==> config.mk <==
export PLATFORM = ihp-sg13g2
export DESIGN_NAME = mips_mc_ctrl_flat
export DESIGN_NICKNAME = d
export VERILOG_FILES = /design/src/rtl/mips_mc_ctrl_pkg.sv /design/src/rtl/mips_mc_ctrl_if.sv /design/src/rtl/mips_mc_ctrl_outdec.sv /design/src/rtl/mips_mc_ctrl.sv /design/src/flat_wrapper.sv
export SDC_FILE = /design/constraint.sdc
export NUM_CORES = 1
export LEC_CHECK = 0
export BUFFER_PORTS_ARGS = -buffer_cell sg13g2_buf_4
export CAP_MARGIN = 30
export CORE_MARGIN = 20
export CORE_UTILIZATION = 31
export CTS_BUF_LIST = sg13g2_buf_16
export DETAILED_ROUTE_END_ITERATION = 10
export PLACE_DENSITY = 0.52
export REMOVE_ABC_BUFFERS = 1
export SLEW_MARGIN = 20
export SYNTH_ARGS = -nofsm -noshare
export SYNTH_HDL_FRONTEND = slang
export SYNTH_HIERARCHICAL = 1
export SYNTH_SLANG_ARGS = --single-unit
==> constraint.sdc <==
create_clock -name clock -period 2.58 [get_ports clock]
set_clock_uncertainty 0.2 [all_clocks]
set_input_delay 0.129 -clock clock [delete_from_list [all_inputs] [get_ports clock]]
set_output_delay 0.129 -clock clock [all_outputs]
set_load 0.02 [all_outputs]
==> src/rtl/mips_mc_ctrl_pkg.sv <==
// Shared definitions for the multicycle MIPS control sequencer: opcodes, function codes,
// FSM state encodings, datapath mux encodings and the control bundle type.
package mips_mc_ctrl_pkg;

    localparam logic [5:0] OP_RTYPE = 6'b000000;
    localparam logic [5:0] OP_LW    = 6'b100011;
    localparam logic [5:0] OP_SW    = 6'b101011;
    localparam logic [5:0] OP_BEQ   = 6'b000100;
    localparam logic [5:0] OP_J     = 6'b000010;
    localparam logic [5:0] OP_ADDI  = 6'b001000;

    localparam logic [5:0] FN_ADD = 6'h20;
    localparam logic [5:0] FN_SUB = 6'h22;
    localparam logic [5:0] FN_AND = 6'h24;
    localparam logic [5:0] FN_OR  = 6'h25;
    localparam logic [5:0] FN_SLT = 6'h2a;

    typedef enum logic [3:0] {
        ST_FETCH   = 4'd0,
        ST_DECODE  = 4'd1,
        ST_MEMADR  = 4'd2,
        ST_MEMRD   = 4'd3,
        ST_MEMWB   = 4'd4,
        ST_MEMWR   = 4'd5,
        ST_EXEC    = 4'd6,
        ST_RWB     = 4'd7,
        ST_BRANCH  = 4'd8,
        ST_JUMP    = 4'd9,
        ST_ILLEGAL = 4'd10,
        ST_ADDI_EX = 4'd11,
        ST_ADDI_WB = 4'd12
    } state_e;

    typedef enum logic [1:0] {
        SRCB_RT     = 2'b00,
        SRCB_FOUR   = 2'b01,
        SRCB_IMM    = 2'b10,
        SRCB_IMM_SH = 2'b11
    } srcb_e;

    typedef enum logic [1:0] {
        ALUOP_ADD   = 2'b00,
        ALUOP_SUB   = 2'b01,
        ALUOP_FUNCT = 2'b10,
        ALUOP_RSVD  = 2'b11
    } aluop_e;

    typedef enum logic [1:0] {
        PCSRC_ALU    = 2'b00,
        PCSRC_ALUOUT = 2'b01,
        PCSRC_JUMP   = 2'b10,
        PCSRC_RSVD   = 2'b11
    } pcsrc_e;

    typedef struct packed {
        logic   pcwrite;
        logic   pcwritecond;
        logic   iord;
        logic   memread;
        logic   memwrite;
        logic   irwrite;
        logic   memtoreg;
        logic   regdst;
        logic   regwrite;
        logic   alusrca;
        srcb_e  alusrcb;
        aluop_e aluop;
        pcsrc_e pcsource;
        logic   inst_done;
    } ctrl_t;

    // Loads and stores share the address-calculation state.
    function automatic logic is_mem_op(input logic [5:0] op);
        return (op == OP_LW) || (op == OP_SW);
    endfunction

endpackage

==> src/rtl/mips_mc_ctrl_if.sv <==
// Control/handshake bundle between the multicycle sequencer (master) and the datapath (slave).
interface mips_mc_ctrl_if #(parameter int CNT_W = 32);

    logic [5:0]       opcode;
    logic             mem_ready;
    logic             PCWrite;
    logic             PCWriteCond;
    logic             IorD;
    logic             MemRead;
    logic             MemWrite;
    logic             IRWrite;
    logic             MemtoReg;
    logic             RegDst;
    logic             RegWrite;
    logic             ALUSrcA;
    logic [1:0]       ALUSrcB;
    logic [1:0]       ALUOp;
    logic [1:0]       PCSource;
    logic             inst_done;
    logic             illegal_op;
    logic [CNT_W-1:0] retired;
    logic [3:0]       state;

    modport master (
        input  opcode, mem_ready,
        output PCWrite, PCWriteCond, IorD, MemRead, MemWrite, IRWrite, MemtoReg, RegDst,
               RegWrite, ALUSrcA, ALUSrcB, ALUOp, PCSource, inst_done, illegal_op, retired, state
    );

    modport slave (
        output opcode, mem_ready,
        input  PCWrite, PCWriteCond, IorD, MemRead, MemWrite, IRWrite, MemtoReg, RegDst,
               RegWrite, ALUSrcA, ALUSrcB, ALUOp, PCSource, inst_done, illegal_op, retired, state
    );

endinterface

==> src/rtl/mips_mc_ctrl_outdec.sv <==
// Combinational decode of FSM state (plus mem_ready) into datapath control strobes and mux selects.
// ADDI states are decoded only when MIPS_MC_ADDI_EN is defined.
module mips_mc_ctrl_outdec
    import mips_mc_ctrl_pkg::*;
(
    input  state_e state,
    input  logic   mem_ready,
    output ctrl_t  ctrl
);

    // Per-state control decode; everything idles unless the state asks for it.
    always_comb begin
        ctrl = '0;
        case (state)
            ST_FETCH: begin
                ctrl.memread  = 1'b1;
                ctrl.alusrcb  = SRCB_FOUR;
                ctrl.irwrite  = mem_ready;
                ctrl.pcwrite  = mem_ready;
            end
            ST_DECODE: begin
                ctrl.alusrcb  = SRCB_IMM_SH;
            end
            ST_MEMADR: begin
                ctrl.alusrca  = 1'b1;
                ctrl.alusrcb  = SRCB_IMM;
            end
            ST_MEMRD: begin
                ctrl.memread  = 1'b1;
                ctrl.iord     = 1'b1;
            end
            ST_MEMWB: begin
                ctrl.memtoreg  = 1'b1;
                ctrl.regwrite  = 1'b1;
                ctrl.inst_done = 1'b1;
            end
            ST_MEMWR: begin
                ctrl.memwrite  = 1'b1;
                ctrl.iord      = 1'b1;
                ctrl.inst_done = mem_ready;
            end
            ST_EXEC: begin
                ctrl.alusrca  = 1'b1;
                ctrl.alusrcb  = SRCB_RT;
                ctrl.aluop    = ALUOP_FUNCT;
            end
            ST_RWB: begin
                ctrl.regdst    = 1'b1;
                ctrl.regwrite  = 1'b1;
                ctrl.inst_done = 1'b1;
            end
            ST_BRANCH: begin
                ctrl.alusrca     = 1'b1;
                ctrl.alusrcb     = SRCB_RT;
                ctrl.aluop       = ALUOP_SUB;
                ctrl.pcwritecond = 1'b1;
                ctrl.pcsource    = PCSRC_ALUOUT;
                ctrl.inst_done   = 1'b1;
            end
            ST_JUMP: begin
                ctrl.pcwrite   = 1'b1;
                ctrl.pcsource  = PCSRC_JUMP;
                ctrl.inst_done = 1'b1;
            end
`ifdef MIPS_MC_ADDI_EN
            ST_ADDI_EX: begin
                ctrl.alusrca  = 1'b1;
                ctrl.alusrcb  = SRCB_IMM;
            end
            ST_ADDI_WB: begin
                ctrl.regwrite  = 1'b1;
                ctrl.inst_done = 1'b1;
            end
`endif
            ST_ILLEGAL: begin
                ctrl = '0;
            end
            default: begin
                ctrl = '0;
            end
        endcase
    end

endmodule

==> src/rtl/mips_mc_ctrl.sv <==
// Multicycle MIPS control sequencer: state register, next-state logic, retired counter and sticky
// illegal-opcode flag. Optional ADDI support is enabled by defining MIPS_MC_ADDI_EN.
module mips_mc_ctrl
    import mips_mc_ctrl_pkg::*;
#(
    parameter int CNT_W = 32
) (
    input  logic           clock,
    input  logic           reset,
    mips_mc_ctrl_if.master bus
);

    state_e           state_r;
    state_e           next_state_s;
    logic [CNT_W-1:0] retired_r;
    logic             illegal_r;
    ctrl_t            ctrl_s;
    ctrl_t            ctrl_gated_s;

    mips_mc_ctrl_outdec u_outdec (
        .state     (state_r),
        .mem_ready (bus.mem_ready),
        .ctrl      (ctrl_s)
    );

    // Next-state sequencing; memory states hold until mem_ready.
    always_comb begin
        next_state_s = state_r;
        case (state_r)
            ST_FETCH: begin
                if (bus.mem_ready) next_state_s = ST_DECODE;
                else               next_state_s = ST_FETCH;
            end
            ST_DECODE: begin
                if (is_mem_op(bus.opcode)) begin
                    next_state_s = ST_MEMADR;
                end else begin
                    case (bus.opcode)
                        OP_RTYPE: next_state_s = ST_EXEC;
                        OP_BEQ:   next_state_s = ST_BRANCH;
                        OP_J:     next_state_s = ST_JUMP;
`ifdef MIPS_MC_ADDI_EN
                        OP_ADDI:  next_state_s = ST_ADDI_EX;
`endif
                        default:  next_state_s = ST_ILLEGAL;
                    endcase
                end
            end
            ST_MEMADR: begin
                if (bus.opcode == OP_LW) next_state_s = ST_MEMRD;
                else                     next_state_s = ST_MEMWR;
            end
            ST_MEMRD: begin
                if (bus.mem_ready) next_state_s = ST_MEMWB;
                else               next_state_s = ST_MEMRD;
            end
            ST_MEMWB:   next_state_s = ST_FETCH;
            ST_MEMWR: begin
                if (bus.mem_ready) next_state_s = ST_FETCH;
                else               next_state_s = ST_MEMWR;
            end
            ST_EXEC:    next_state_s = ST_RWB;
            ST_RWB:     next_state_s = ST_FETCH;
            ST_BRANCH:  next_state_s = ST_FETCH;
            ST_JUMP:    next_state_s = ST_FETCH;
            ST_ILLEGAL: next_state_s = ST_ILLEGAL;
`ifdef MIPS_MC_ADDI_EN
            ST_ADDI_EX: next_state_s = ST_ADDI_WB;
            ST_ADDI_WB: next_state_s = ST_FETCH;
`endif
            default:    next_state_s = ST_FETCH;
        endcase
    end

    // State, retired counter and sticky illegal flag.
    always_ff @(posedge clock) begin
        if (reset) begin
            state_r   <= ST_FETCH;
            retired_r <= '0;
            illegal_r <= 1'b0;
        end else begin
            state_r <= next_state_s;
            if (ctrl_s.inst_done) retired_r <= retired_r + CNT_W'(1);
            else                  retired_r <= retired_r;
            if (next_state_s == ST_ILLEGAL) illegal_r <= 1'b1;
            else                            illegal_r <= illegal_r;
        end
    end

    // Reset forces every strobe and mux select low so no write can leak out mid-instruction.
    always_comb begin
        ctrl_gated_s = '0;
        if (reset) ctrl_gated_s = '0;
        else       ctrl_gated_s = ctrl_s;
    end

    assign bus.PCWrite     = ctrl_gated_s.pcwrite;
    assign bus.PCWriteCond = ctrl_gated_s.pcwritecond;
    assign bus.IorD        = ctrl_gated_s.iord;
    assign bus.MemRead     = ctrl_gated_s.memread;
    assign bus.MemWrite    = ctrl_gated_s.memwrite;
    assign bus.IRWrite     = ctrl_gated_s.irwrite;
    assign bus.MemtoReg    = ctrl_gated_s.memtoreg;
    assign bus.RegDst      = ctrl_gated_s.regdst;
    assign bus.RegWrite    = ctrl_gated_s.regwrite;
    assign bus.ALUSrcA     = ctrl_gated_s.alusrca;
    assign bus.ALUSrcB     = ctrl_gated_s.alusrcb;
    assign bus.ALUOp       = ctrl_gated_s.aluop;
    assign bus.PCSource    = ctrl_gated_s.pcsource;
    assign bus.inst_done   = ctrl_gated_s.inst_done;
    assign bus.illegal_op  = illegal_r;
    assign bus.retired     = retired_r;
    assign bus.state       = state_r;

endmodule
==> src/flat_wrapper.sv <==
// flat-port wrapper written by rule: the top's interface ports become plain ports
module mips_mc_ctrl_flat import mips_mc_ctrl_pkg::*;
#(
    parameter int CNT_W = 32
)
  (clock, reset, bus_opcode, bus_mem_ready, bus_PCWrite, bus_PCWriteCond, bus_IorD, bus_MemRead, bus_MemWrite, bus_IRWrite, bus_MemtoReg, bus_RegDst, bus_RegWrite, bus_ALUSrcA, bus_ALUSrcB, bus_ALUOp, bus_PCSource, bus_inst_done, bus_illegal_op, bus_retired, bus_state);
  mips_mc_ctrl_if #(.CNT_W(CNT_W)) bus_i ();
  input  logic clock;
  input  logic reset;
  input wire logic [$bits(bus_i.opcode)-1:0] bus_opcode;
  input wire logic [$bits(bus_i.mem_ready)-1:0] bus_mem_ready;
  output wire logic [$bits(bus_i.PCWrite)-1:0] bus_PCWrite;
  output wire logic [$bits(bus_i.PCWriteCond)-1:0] bus_PCWriteCond;
  output wire logic [$bits(bus_i.IorD)-1:0] bus_IorD;
  output wire logic [$bits(bus_i.MemRead)-1:0] bus_MemRead;
  output wire logic [$bits(bus_i.MemWrite)-1:0] bus_MemWrite;
  output wire logic [$bits(bus_i.IRWrite)-1:0] bus_IRWrite;
  output wire logic [$bits(bus_i.MemtoReg)-1:0] bus_MemtoReg;
  output wire logic [$bits(bus_i.RegDst)-1:0] bus_RegDst;
  output wire logic [$bits(bus_i.RegWrite)-1:0] bus_RegWrite;
  output wire logic [$bits(bus_i.ALUSrcA)-1:0] bus_ALUSrcA;
  output wire logic [$bits(bus_i.ALUSrcB)-1:0] bus_ALUSrcB;
  output wire logic [$bits(bus_i.ALUOp)-1:0] bus_ALUOp;
  output wire logic [$bits(bus_i.PCSource)-1:0] bus_PCSource;
  output wire logic [$bits(bus_i.inst_done)-1:0] bus_inst_done;
  output wire logic [$bits(bus_i.illegal_op)-1:0] bus_illegal_op;
  output wire logic [$bits(bus_i.retired)-1:0] bus_retired;
  output wire logic [$bits(bus_i.state)-1:0] bus_state;
  assign bus_i.opcode = bus_opcode;
  assign bus_i.mem_ready = bus_mem_ready;
  assign bus_PCWrite = bus_i.PCWrite;
  assign bus_PCWriteCond = bus_i.PCWriteCond;
  assign bus_IorD = bus_i.IorD;
  assign bus_MemRead = bus_i.MemRead;
  assign bus_MemWrite = bus_i.MemWrite;
  assign bus_IRWrite = bus_i.IRWrite;
  assign bus_MemtoReg = bus_i.MemtoReg;
  assign bus_RegDst = bus_i.RegDst;
  assign bus_RegWrite = bus_i.RegWrite;
  assign bus_ALUSrcA = bus_i.ALUSrcA;
  assign bus_ALUSrcB = bus_i.ALUSrcB;
  assign bus_ALUOp = bus_i.ALUOp;
  assign bus_PCSource = bus_i.PCSource;
  assign bus_inst_done = bus_i.inst_done;
  assign bus_illegal_op = bus_i.illegal_op;
  assign bus_retired = bus_i.retired;
  assign bus_state = bus_i.state;
  mips_mc_ctrl #(.CNT_W(CNT_W)) u_core (.clock(clock), .reset(reset), .bus(bus_i));
endmodule
==> results of run 1 <==
## path summary, 6_finish.rpt
path / start / to / slack, ps / cells after the start
setup / recovery: u_core/bus.state[1] / u_core/bus.retired[26] / 360 / 10
setup reg to reg: u_core/bus.state[1] / u_core/bus.retired[26] / 360 / 10
hold reg to reg: u_core/bus.illegal_op / u_core/bus.illegal_op / 100 / 2
hold / removal: reset / u_core/bus.state[0] / 80 / 3
## logic make-up after synthesis
| family | synth area share [%] |
|---|---|
| flops | 46.7 |
| simple gates | 33.3 |
| buf+inv | 4.07 |
| other cells | 0.187 |
| compound gates | 3.78 |
| xor+xnor | 12.0 |
## registers in the layout, indices dropped and copies added (netlist names)
name,flops
u_core/bus.state,4
u_core/bus.retired,32
u_core/bus.illegal_op,1
## synth_stat cells (all sizes together), types with 5 or more instances
| cell | n | area [um2] |
|---|---|---|
| nor3 | 10 | 98.0 |
| nor2b | 24 | 218 |
| xor2 | 23 | 334 |
| and2 | 5 | 45.4 |
| nor2 | 44 | 319 |
| inv | 7 | 38.1 |
| nand3 | 11 | 99.8 |
| nand2b | 10 | 102 |
| buf | 11 | 120 |
| xnor2 | 9 | 131 |
| o21ai | 7 | 63.5 |
| nand2 | 14 | 105 |
| and4 | 6 | 88.9 |
| dfrbpq | 37 | 1810 |
| nand4 | 8 | 87.1 |
## cell type report
cell class | count | area (um2)
Clock buffer | 9 | 408
Clock inverter | 3 | 16.3
Fill cell | 738 | 6310
Inverter | 7 | 38.1
Multi-Input combinational cell | 190 | 1910
Sequential cell | 37 | 1810
Tie cell | 37 | 269
Timing Repair Buffer | 79 | 1020
## power by group through the flow
stage / Sequential, mW / Combinational [mW] / Clock [mW]
after floorplan: 0.807 / 0.0585 / 0
after global placement: 0.799 / 0.124 / 0
after detailed placement: 0.799 / 0.124 / 0
after CTS: 0.793 / 0.125 / 0.723
after global routing: 0.794 / 0.136 / 0.747
final: 0.794 / 0.123 / 0.706
## per-stage QoR
stage          utilization (%)  power, mW  worst slack [ps]
6_report                  46.4       1.62               364
5_1_grt                   46.4       1.68               164
2_1_floorplan                -      0.865               351
4_1_cts                   46.4       1.64               337
3_3_place_gp              42.8      0.923               428
3_5_place_dp              42.8      0.923               375
## metal layers
| metal | track usage (%) | wire (um) | vias up |
|---|---|---|---|
| Metal3 | 8.38 | 3850 | 2 |
| Metal4 | 0 | 3 | 0 |
| Metal1 | - | - | 1035 |
| Metal2 | 10.4 | 3760 | 790 |
| Metal5 | 0 | 0 | - |
## worst register-to-register path: cells and delay by family, from the launching register on
kind / cells / stage delay, ps
and+or+nand+nor: 7 / 1100
DFF: 1 / 270
xor gates and xnor gates: 1 / 130
AOI/OAI and AO/OA: 1 / 220
buffers and inverters: 1 / 190
==> impl_metrics.prom, run 1 <==
# TYPE chip_impl_metric gauge
chip_impl_info{name="run_status",value="completed"} 1
chip_impl_metric{name="seq_power_share",unit="%"} 48.9
chip_impl_info{name="hold_path.class",value="primary input to register"} 1
chip_impl_metric{name="pwr_density_cell",unit="nW/um2"} 297
chip_impl_info{name="critical_path.cell_chain",value="nand2b_2 > nor2_1 > o21ai_1 > and4_1 > nand4_1 > nor3_2 > buf_1 > nand4_1 > xor2_1 > nor2_1"} 1
chip_impl_metric{name="floorplan.initialDensity",unit="%"} 32.9
chip_impl_info{name="most-common-layout-cells",value="sg13g2_buf_4, sg13g2_nor2_1, sg13g2_dfrbpq_1, sg13g2_tiehi, sg13g2_nor2b_1"} 1
chip_impl_metric{name="tritoncts.num_buffers",unit=""} 9
chip_impl_metric{name="clk_sink_count",unit=""} 37
chip_impl_metric{name="detail_route.first_pass.iterations",unit=""} 4
chip_impl_metric{name="numPlacedInstances",unit=""} 350
chip_impl_metric{name="grt_max_degree",unit=""} 9
chip_impl_metric{name="timing.final.crit_share",unit="%"} 85.9
chip_impl_metric{name="critical_path.max_fanout",unit=""} 8
chip_impl_metric{name="core_region_area",unit="um2"} 11800
chip_impl_metric{name="p_int",unit="mW"} 1.35
chip_impl_metric{name="worst-endpoint-arrival",unit="ps"} 2050
chip_impl_info{name="cts_tree",value="built"} 1
chip_impl_info{name="crit_type",value="register to register"} 1
chip_impl_metric{name="fin_nets",unit=""} 370
chip_impl_info{name="critical_path.startpoint_type",value="register"} 1
chip_impl_metric{name="vias",unit=""} 1827
chip_impl_info{name="ys.flop_type",value="sg13g2_dfrbpq_1"} 1
chip_impl_metric{name="dieWidth",unit="um"} 152
chip_impl_metric{name="antenna-diode-count",unit=""} 0
chip_impl_metric{name="irDropWorstVdd",unit="mV"} 8.52
chip_impl_metric{name="io-pin-count",unit=""} 63
chip_impl_metric{name="drv_fanout",unit=""} 0
chip_impl_metric{name="layout-drive-gt1-share",unit="%"} 21.0
chip_impl_metric{name="timing_hold_violations_final",unit=""} 0
chip_impl_metric{name="port_buffers",unit=""} 62
chip_impl_metric{name="die_height",unit="um"} 152
chip_impl_metric{name="placement_rows",unit=""} 28
chip_impl_metric{name="die_area",unit="um2"} 23100
chip_impl_metric{name="path_buf_inv",unit=""} 1
chip_impl_metric{name="grt_overflow",unit=""} 0
chip_impl_info{name="crit_path_top_delay_cell",value="sg13g2_and4_1"} 1
chip_impl_metric{name="postSynthCellCount",unit=""} 246
chip_impl_metric{name="cts_setup_buffers",unit=""} 0
chip_impl_metric{name="fin_area",unit="um2"} 5470
chip_impl_metric{name="grt_pass1_vias",unit=""} 1960
chip_impl_metric{name="wire_length_of_the_first_global_routing_pass",unit="um"} 12000
chip_impl_metric{name="clock_tree_buf_depth",unit=""} 2
chip_impl_metric{name="comb_power_share",unit="%"} 7.6
chip_impl_metric{name="routed_via_density",unit=""} 5.05
chip_impl_metric{name="ys_ff_latch",unit=""} 37
chip_impl_info{name="grt_setup_unrepaired",value="no"} 1
chip_impl_metric{name="post_cts_resize_count",unit=""} 0
chip_impl_info{name="mostFrequentLayoutCell",value="sg13g2_buf_4"} 1
chip_impl_metric{name="wl",unit="um"} 7610
chip_impl_metric{name="cts_hold_buffers",unit=""} 0
chip_impl_metric{name="critical_path_required",unit="ps"} 2420
chip_impl_metric{name="max_freq",unit="MHz"} 451
chip_impl_metric{name="syn_to_final_growth",unit="%"} 40.9
chip_impl_metric{name="distinct_cell_type_count_after_synthesis",unit=""} 31
chip_impl_metric{name="leakage",unit="nW"} 425
chip_impl_metric{name="first_iter_violations",unit=""} 81
chip_impl_metric{name="wl_per_cell",unit="um"} 21.0
chip_impl_metric{name="worst_hold_margin",unit="ps"} 77.5
chip_impl_info{name="clockRootBuffer",value="sg13g2_buf_16"} 1
chip_impl_metric{name="final_cells",unit=""} 362
chip_impl_metric{name="syn-mean-instance-area",unit="um2"} 15.8
chip_impl_metric{name="route.antenna.remaining_nets",unit=""} 0
chip_impl_metric{name="placedInstanceArea",unit="um2"} 5050
chip_impl_info{name="critPathCaptureType",value="register"} 1
chip_impl_metric{name="h-tree-depth",unit=""} 3
chip_impl_metric{name="synth.yosys.warnings",unit=""} 5
chip_impl_info{name="crit_family",value="simple AND/OR/NAND/NOR gates"} 1
chip_impl_metric{name="clockPowerShare",unit="%"} 43.5
chip_impl_metric{name="finalSetupViolations",unit=""} 0
chip_impl_metric{name="power.switching_fraction",unit="%"} 16.5
chip_impl_metric{name="max_incr_delay_on_cp",unit="ps"} 310
chip_impl_metric{name="clk_transition_reported_paths",unit="ps"} 20
chip_impl_metric{name="max-cap-violations",unit=""} 0
chip_impl_metric{name="antenna_found_initial",unit=""} 0
chip_impl_metric{name="nWellTaps",unit=""} 0
chip_impl_metric{name="worst_slew_pin_slew",unit="ps"} 250
chip_impl_metric{name="dp_hpwl",unit="um"} 6140
chip_impl_metric{name="groute.usage.overall",unit="%"} 4.64
chip_impl_metric{name="synth.yosys.seq_area_share",unit="%"} 46.7
chip_impl_metric{name="post-route-min-period",unit="ps"} 2220
chip_impl_metric{name="post_synthesis_cell_area",unit="um2"} 3880
chip_impl_metric{name="fin_tns_setup",unit="ps"} 0
chip_impl_metric{name="drt_drc_violations_left",unit=""} 0
chip_impl_metric{name="slew_viol_final",unit=""} 0
chip_impl_metric{name="gp_congestion",unit=""} 0.550
chip_impl_metric{name="max-slew-margin-rel",unit="%"} 90.0
chip_impl_metric{name="total_switching_power",unit="mW"} 0.268
chip_impl_metric{name="insertion_delay",unit="ps"} 160
No activity file was read; power rests on OpenSTA's default activity.
==> inputs of run 2 (changes only) <==
--- a/config.mk
+++ b/config.mk
@@ -12,6 +12,7 @@
 export CTS_BUF_LIST = sg13g2_buf_16
 export DETAILED_ROUTE_END_ITERATION = 10
 export PLACE_DENSITY = 0.52
+export RECOVER_POWER = 50
 export REMOVE_ABC_BUFFERS = 1
 export SLEW_MARGIN = 20
 export SYNTH_ARGS = -nofsm -noshare
==> impl_metrics.prom, run 2 (synthesis gave the netlist of run 1 again) <==
# TYPE chip_impl_metric gauge
chip_impl_metric{name="io-pin-count",unit=""} 63
chip_impl_metric{name="drv_fanout",unit=""} 0
chip_impl_metric{name="leakage",unit="nW"} 433
chip_impl_metric{name="dieWidth",unit="um"} 152
chip_impl_metric{name="antenna_found_initial",unit=""} 0
chip_impl_metric{name="worst_hold_margin",unit="ps"} 75.6
chip_impl_metric{name="max_freq",unit="MHz"} 441
chip_impl_metric{name="critical_path.max_fanout",unit=""} 8
chip_impl_metric{name="floorplan.initialDensity",unit="%"} 32.9
chip_impl_metric{name="insertion_delay",unit="ps"} 160
chip_impl_metric{name="antenna-diode-count",unit=""} 0
chip_impl_metric{name="n_fill_cell",unit=""} 769
chip_impl_metric{name="post-route-min-period",unit="ps"} 2270
chip_impl_metric{name="timing_hold_violations_final",unit=""} 0
chip_impl_metric{name="cts_hold_buffers",unit=""} 0
chip_impl_metric{name="fin_tns_setup",unit="ps"} 0
chip_impl_metric{name="setup.reg_to_reg.worst_slack",unit="ps"} 310
chip_impl_metric{name="layout-drive-gt1-share",unit="%"} 8.84
chip_impl_metric{name="max-slew-margin-rel",unit="%"} 90.0
chip_impl_metric{name="grt_pass1_vias",unit=""} 1960
chip_impl_metric{name="numPlacedInstances",unit=""} 350
chip_impl_info{name="hold_path.class",value="primary input to register"} 1
chip_impl_info{name="hold_startpoint",value="reset"} 1
chip_impl_metric{name="critical_path_required",unit="ps"} 2420
chip_impl_metric{name="depth_of_the_most_critical_reg_to_reg_path",unit=""} 10
chip_impl_info{name="critical_path.cell_chain",value="nand2b_1 > nand2b_1 > o21ai_1 > and4_1 > nand4_1 > nor3_2 > buf_1 > nand4_1 > xor2_1 > nor2_1"} 1
chip_impl_metric{name="first_iter_violations",unit=""} 60
chip_impl_metric{name="path_buf_inv",unit=""} 1
chip_impl_metric{name="die_height",unit="um"} 152
chip_impl_info{name="grt.busiest_layer",value="Metal2"} 1
chip_impl_metric{name="nWellTaps",unit=""} 0
chip_impl_metric{name="combined_flip_flop_and_latch_cell_area",unit="um2"} 1810
chip_impl_metric{name="grt_overflow",unit=""} 0
chip_impl_info{name="clockRootBuffer",value="sg13g2_buf_16"} 1
chip_impl_metric{name="routed_via_density",unit=""} 5.12
chip_impl_metric{name="core_region_area",unit="um2"} 11800
chip_impl_metric{name="die_area",unit="um2"} 23100
chip_impl_metric{name="final_cells",unit=""} 362
chip_impl_metric{name="syn_to_final_growth",unit="%"} 32.9
chip_impl_metric{name="dp_hpwl",unit="um"} 6140
chip_impl_metric{name="slew_viol_final",unit=""} 0
chip_impl_metric{name="gp_congestion",unit=""} 0.550
chip_impl_metric{name="post_cts_resize_count",unit=""} 0
chip_impl_metric{name="wl",unit="um"} 7600
chip_impl_info{name="worstHoldEndpoint",value="u_core/bus.state[0]"} 1
chip_impl_metric{name="max-cap-violations",unit=""} 0
chip_impl_metric{name="drt_drc_violations_left",unit=""} 0
chip_impl_metric{name="metal3_usage",unit="%"} 8.38
chip_impl_metric{name="globalRoutemetal4Util",unit="%"} 0
chip_impl_info{name="mostFrequentLayoutCell",value="sg13g2_buf_1"} 1
chip_impl_metric{name="placement_rows",unit=""} 28
chip_impl_info{name="most-common-layout-cells",value="sg13g2_buf_1, sg13g2_nor2_1, sg13g2_dfrbpq_1, sg13g2_tiehi, sg13g2_nor2b_1"} 1
chip_impl_metric{name="fin_nets",unit=""} 370
chip_impl_metric{name="irDropWorstVdd",unit="mV"} 7.58
chip_impl_info{name="worstReg2RegEnd",value="u_core/bus.retired[26]"} 1
chip_impl_metric{name="detail_route.first_pass.iterations",unit=""} 4
chip_impl_metric{name="wire_length_of_the_first_global_routing_pass",unit="um"} 12000
chip_impl_metric{name="wl_per_cell",unit="um"} 21.0
chip_impl_metric{name="grt_max_degree",unit=""} 9
chip_impl_info{name="grt_setup_unrepaired",value="no"} 1
chip_impl_metric{name="clk_sink_count",unit=""} 37
chip_impl_metric{name="route.antenna.remaining_nets",unit=""} 0
chip_impl_metric{name="pwr_density_cell",unit="nW/um2"} 313
chip_impl_info{name="rr_startpoint",value="u_core/bus.state[2]"} 1
chip_impl_metric{name="worst_slew_pin_slew",unit="ps"} 250
chip_impl_metric{name="vias",unit=""} 1855
chip_impl_metric{name="multi_input_area",unit="um2"} 1890
chip_impl_metric{name="clk_transition_reported_paths",unit="ps"} 20
chip_impl_metric{name="port_buffers",unit=""} 62
chip_impl_info{name="crit_family",value="simple AND/OR/NAND/NOR gates"} 1
chip_impl_metric{name="largest_register_ffs",unit=""} 32
chip_impl_metric{name="timing.final.crit_share",unit="%"} 87.9
chip_impl_metric{name="use_metal2",unit="%"} 10.4
chip_impl_info{name="cts_tree",value="built"} 1
chip_impl_info{name="critical_path.startpoint_type",value="register"} 1
chip_impl_metric{name="h-tree-depth",unit=""} 3
chip_impl_info{name="crit_type",value="register to register"} 1
chip_impl_metric{name="tritoncts.num_buffers",unit=""} 9
chip_impl_metric{name="groute.usage.overall",unit="%"} 4.64
chip_impl_metric{name="hold-path-cell-count",unit=""} 3
chip_impl_metric{name="cts_setup_buffers",unit=""} 0
chip_impl_info{name="run_status",value="completed"} 1
chip_impl_metric{name="max_incr_delay_on_cp",unit="ps"} 300
chip_impl_info{name="crit_path_top_delay_cell",value="sg13g2_and4_1"} 1
chip_impl_info{name="critPathCaptureType",value="register"} 1
chip_impl_metric{name="finalSetupViolations",unit=""} 0
chip_impl_metric{name="clock_tree_buf_depth",unit=""} 2
chip_impl_metric{name="worst-endpoint-arrival",unit="ps"} 2110
run 2: power breakdown:
part           switching, mW  internal [mW]
Combinational         0.0647         0.0512
Sequential           0.00545          0.788
Clock                  0.196          0.509
run 2: cell type report:
| cell class | count | area share, % |
|---|---|---|
| tie cells | 37 | 5.20 |
| multi-input cells | 190 | 36.6 |
| inverters | 7 | 0.738 |
| clock buffers | 9 | 7.91 |
| repair buffers | 79 | 14.1 |
| flip-flops and latches | 37 | 35.1 |
| clock inverters | 3 | 0.316 |
run 2: how the worst max path moves through the flow:
stage,slack [ps],depth (start not counted),endpoint,start
after global placement,430,10,u_core/bus.retired[26],u_core/bus.state[1]
after CTS,340,10,u_core/bus.retired[26],u_core/bus.state[1]
after floorplan,350,9,u_core/bus.retired[31],u_core/bus.state[2]
final,310,10,u_core/bus.retired[26],u_core/bus.state[2]
after global routing,120,10,u_core/bus.retired[26],u_core/bus.state[2]
after detailed placement,370,10,u_core/bus.retired[26],u_core/bus.state[1]
run 2: layer usage:
layer / share of wire (%) / wire length (um)
Metal5: 0 / 0
Metal4: 0.039 / 3
Metal2: 49 / 3690
Metal3: 51 / 3900
run 2: worst register-to-register path: cells and delay by family (launching register included):
family          cells  stage delay, ps
compound gates      1             220
xor+xnor            1             130
buf+inv             1             190
flops               1             230
simple gates        7            1180
run 2: per-stage QoR:
step | total power, mW | utilization, % | area (um2) | setup WS [ps]
floorplan | 0.865 | - | 4020 | 351
global placement | 0.923 | 42.8 | 5050 | 428
detailed placement | 0.923 | 42.8 | 5050 | 375
CTS | 1.64 | 46.4 | 5470 | 337
global route | 1.67 | 43.8 | 5160 | 124
finish | 1.61 | 43.8 | 5160 | 312
==> inputs of run 3 (changes only) <==
==> constraint.sdc (replaced) <==
create_clock -name clock -period 2.1 [get_ports clock]
set_clock_uncertainty 0.2 [all_clocks]
set_input_delay 0.105 -clock clock [delete_from_list [all_inputs] [get_ports clock]]
set_output_delay 0.105 -clock clock [all_outputs]
set_load 0.02 [all_outputs]
==> impl_metrics.prom, run 3 (synthesis gave the netlist of run 1 again) <==
# TYPE chip_impl_metric gauge
chip_impl_metric{name="pwr_density_cell",unit="nW/um2"} 380
chip_impl_metric{name="critical_path_required",unit="ps"} 1940
chip_impl_info{name="hold_startpoint",value="bus_opcode[2]"} 1
chip_impl_metric{name="critical_path.max_fanout",unit=""} 8
chip_impl_info{name="most-common-layout-cells",value="sg13g2_buf_1, sg13g2_nor2_1, sg13g2_dfrbpq_1, sg13g2_tiehi, sg13g2_nor2b_1"} 1
chip_impl_metric{name="combined_flip_flop_and_latch_cell_area",unit="um2"} 1810
chip_impl_metric{name="insertion_delay",unit="ps"} 160
chip_impl_info{name="rr_startpoint",value="u_core/bus.state[3]"} 1
chip_impl_metric{name="grt_overflow",unit=""} 0
chip_impl_metric{name="multi_input_area",unit="um2"} 1910
chip_impl_metric{name="wire_length_of_the_first_global_routing_pass",unit="um"} 12500
chip_impl_metric{name="wl",unit="um"} 7740
chip_impl_info{name="crit_type",value="register to register"} 1
chip_impl_metric{name="gp_congestion",unit=""} 0.546
chip_impl_metric{name="grt_max_degree",unit=""} 9
chip_impl_info{name="mostFrequentLayoutCell",value="sg13g2_buf_1"} 1
chip_impl_metric{name="routed_via_density",unit=""} 5.11
chip_impl_metric{name="drv_fanout",unit=""} 0
chip_impl_info{name="critical-path-top-cell-by-count",value="sg13g2_nand4_1"} 1
chip_impl_metric{name="port_buffers",unit=""} 62
chip_impl_info{name="cts_tree",value="built"} 1
chip_impl_metric{name="max-slew-margin-rel",unit="%"} 89.7
chip_impl_metric{name="groute.usage.overall",unit="%"} 4.76
chip_impl_metric{name="post-layout-total-power",unit="mW"} 1.98
chip_impl_metric{name="leakage",unit="nW"} 434
chip_impl_metric{name="numPlacedInstances",unit=""} 353
chip_impl_metric{name="n_fill_cell",unit=""} 742
chip_impl_metric{name="vias",unit=""} 1871
chip_impl_metric{name="placedInstanceArea",unit="um2"} 5070
chip_impl_metric{name="die_area",unit="um2"} 23100
chip_impl_metric{name="detailedPlace.worstSlack",unit="ps"} 114
chip_impl_metric{name="worst_slew_pin_slew",unit="ps"} 259
chip_impl_metric{name="antenna_found_initial",unit=""} 0
chip_impl_metric{name="cts_setup_buffers",unit=""} 0
chip_impl_metric{name="post-route-min-period",unit="ps"} 1910
chip_impl_metric{name="syn_to_final_growth",unit="%"} 34.5
chip_impl_metric{name="setup.reg_to_reg.worst_slack",unit="ps"} 190
chip_impl_metric{name="largest_register_ffs",unit=""} 32
chip_impl_metric{name="timing_hold_violations_final",unit=""} 0
chip_impl_metric{name="clk_sink_count",unit=""} 37
chip_impl_metric{name="finalSetupViolations",unit=""} 0
chip_impl_metric{name="fin_nets",unit=""} 374
chip_impl_info{name="critPathCaptureType",value="register"} 1
chip_impl_metric{name="wl_per_cell",unit="um"} 21.1
chip_impl_metric{name="path_buf_inv",unit=""} 1
chip_impl_info{name="crit_family",value="simple AND/OR/NAND/NOR gates"} 1
chip_impl_info{name="critical_path.cell_chain",value="nand2b_2 > nand2b_1 > o21ai_1 > and4_1 > nand4_1 > nor3_2 > buf_2 > nand4_1 > xor2_1 > nor2_1"} 1
chip_impl_metric{name="floorplan.initialDensity",unit="%"} 32.9
chip_impl_metric{name="first_iter_violations",unit=""} 66
chip_impl_metric{name="max_incr_delay_on_cp",unit="ps"} 190
chip_impl_metric{name="slew_viol_final",unit=""} 0
chip_impl_metric{name="clk_transition_reported_paths",unit="ps"} 20
chip_impl_info{name="grt_setup_unrepaired",value="no"} 1
chip_impl_metric{name="setup_ws",unit="ps"} 187
chip_impl_info{name="worstReg2RegEnd",value="u_core/bus.retired[26]"} 1
chip_impl_metric{name="tritoncts.num_buffers",unit=""} 9
chip_impl_metric{name="max-cap-violations",unit=""} 0
chip_impl_metric{name="io-pin-count",unit=""} 63
chip_impl_metric{name="layout-drive-gt1-share",unit="%"} 10.4
chip_impl_metric{name="drt_drc_violations_left",unit=""} 0
chip_impl_info{name="critical_path.startpoint_type",value="register"} 1
chip_impl_info{name="worstHoldEndpoint",value="u_core/bus.state[0]"} 1
chip_impl_metric{name="clock_tree_buf_depth",unit=""} 2
chip_impl_metric{name="antenna-diode-count",unit=""} 0
chip_impl_metric{name="final_cells",unit=""} 366
chip_impl_metric{name="path_depth",unit=""} 10
chip_impl_info{name="run_status",value="completed"} 1
chip_impl_metric{name="irDropWorstVdd",unit="mV"} 3.44
chip_impl_metric{name="die_height",unit="um"} 152
chip_impl_metric{name="worst_hold_margin",unit="ps"} 83.6
chip_impl_metric{name="grt_pass1_vias",unit=""} 2056
chip_impl_metric{name="core_region_area",unit="um2"} 11800
chip_impl_metric{name="nWellTaps",unit=""} 0
chip_impl_info{name="clockRootBuffer",value="sg13g2_buf_16"} 1
chip_impl_metric{name="fin_area",unit="um2"} 5220
chip_impl_metric{name="h-tree-depth",unit=""} 3
chip_impl_metric{name="max_freq",unit="MHz"} 523
chip_impl_info{name="crit_path_top_delay_cell",value="sg13g2_dfrbpq_1"} 1
chip_impl_metric{name="hold-path-cell-count",unit=""} 5
chip_impl_metric{name="route.antenna.remaining_nets",unit=""} 0
chip_impl_metric{name="dp_hpwl",unit="um"} 6260
chip_impl_metric{name="timing.final.crit_share",unit="%"} 91.1
chip_impl_metric{name="placement_rows",unit=""} 28
chip_impl_info{name="hold_path.class",value="primary input to register"} 1
chip_impl_metric{name="worst-endpoint-arrival",unit="ps"} 1750
chip_impl_metric{name="dieWidth",unit="um"} 152
chip_impl_metric{name="detail_route.first_pass.iterations",unit=""} 4
chip_impl_metric{name="depth_of_the_most_critical_reg_to_reg_path",unit=""} 10
## run 3: cell count changes in the layout (fill, tap and decap cells not counted)
| cell | before | now |
|---|---|---|
| sg13g2_buf_2 | 0 | 2 |
| sg13g2_nand2b_1 | 10 | 8 |
| sg13g2_nand2b_2 | 0 | 2 |
| sg13g2_buf_4 | 21 | 22 |
| sg13g2_dlygate4sd3_1 | 0 | 1 |
| sg13g2_nand2_1 | 14 | 13 |
| sg13g2_nand2_2 | 0 | 1 |
## run 3: area by class of cell
cell class | count | area share [%]
clock buffer | 9 | 7.82
clock inverter | 3 | 0.313
inverter | 7 | 0.729
multi-input combinational | 190 | 36.5
sequential | 37 | 34.7
tie | 37 | 5.14
timing repair buffer | 83 | 14.8
## run 3: worst min-delay path, cell delays in order
cell and delay (ps):
sg13g2_buf_4 70, sg13g2_nor2b_1 60, sg13g2_nand3_1 50, sg13g2_o21ai_1 50, sg13g2_nor2b_1 80
## run 3: worst max-delay path by stage
stage	start	end	slack (ps)
floorplan	u_core/bus.state[2]	u_core/bus.retired[31]	-130
global placement	u_core/bus.state[3]	u_core/bus.retired[26]	210
detailed placement	u_core/bus.state[3]	u_core/bus.retired[26]	110
CTS	u_core/bus.state[3]	u_core/bus.retired[26]	100
global route	u_core/bus.state[3]	u_core/bus.retired[26]	10
finish	u_core/bus.state[3]	u_core/bus.retired[26]	190
## run 3: per-layer routing
layer	vias up	wire (um)	global-route usage [%]
Metal5	-	0	0
Metal4	0	50	0
Metal3	11	4030	8.84
Metal2	818	3660	10.3
Metal1	1042	-	-
## run 3: repair_timing
item	4_1_cts	5_1_grt
endpoints found under the hold margin	3	0
resized for setup	0	1
hold buffers	1	0
setup endpoints to repair	0	2
## run 3: power breakdown
group          total, mW  switching [mW]  internal, mW
clock              0.862           0.236         0.625
sequential         0.974         0.00657         0.968
combinational      0.147          0.0804        0.0666
total               1.98           0.323          1.66
## run 3: per-stage QoR
step | util, % | setup TNS (ps)
after floorplan | - | -236
after global placement | 43.0 | 0
after detailed placement | 43.0 | 0
after CTS | 46.8 | 0
after global routing | 44.3 | 0
final | 44.3 | 0
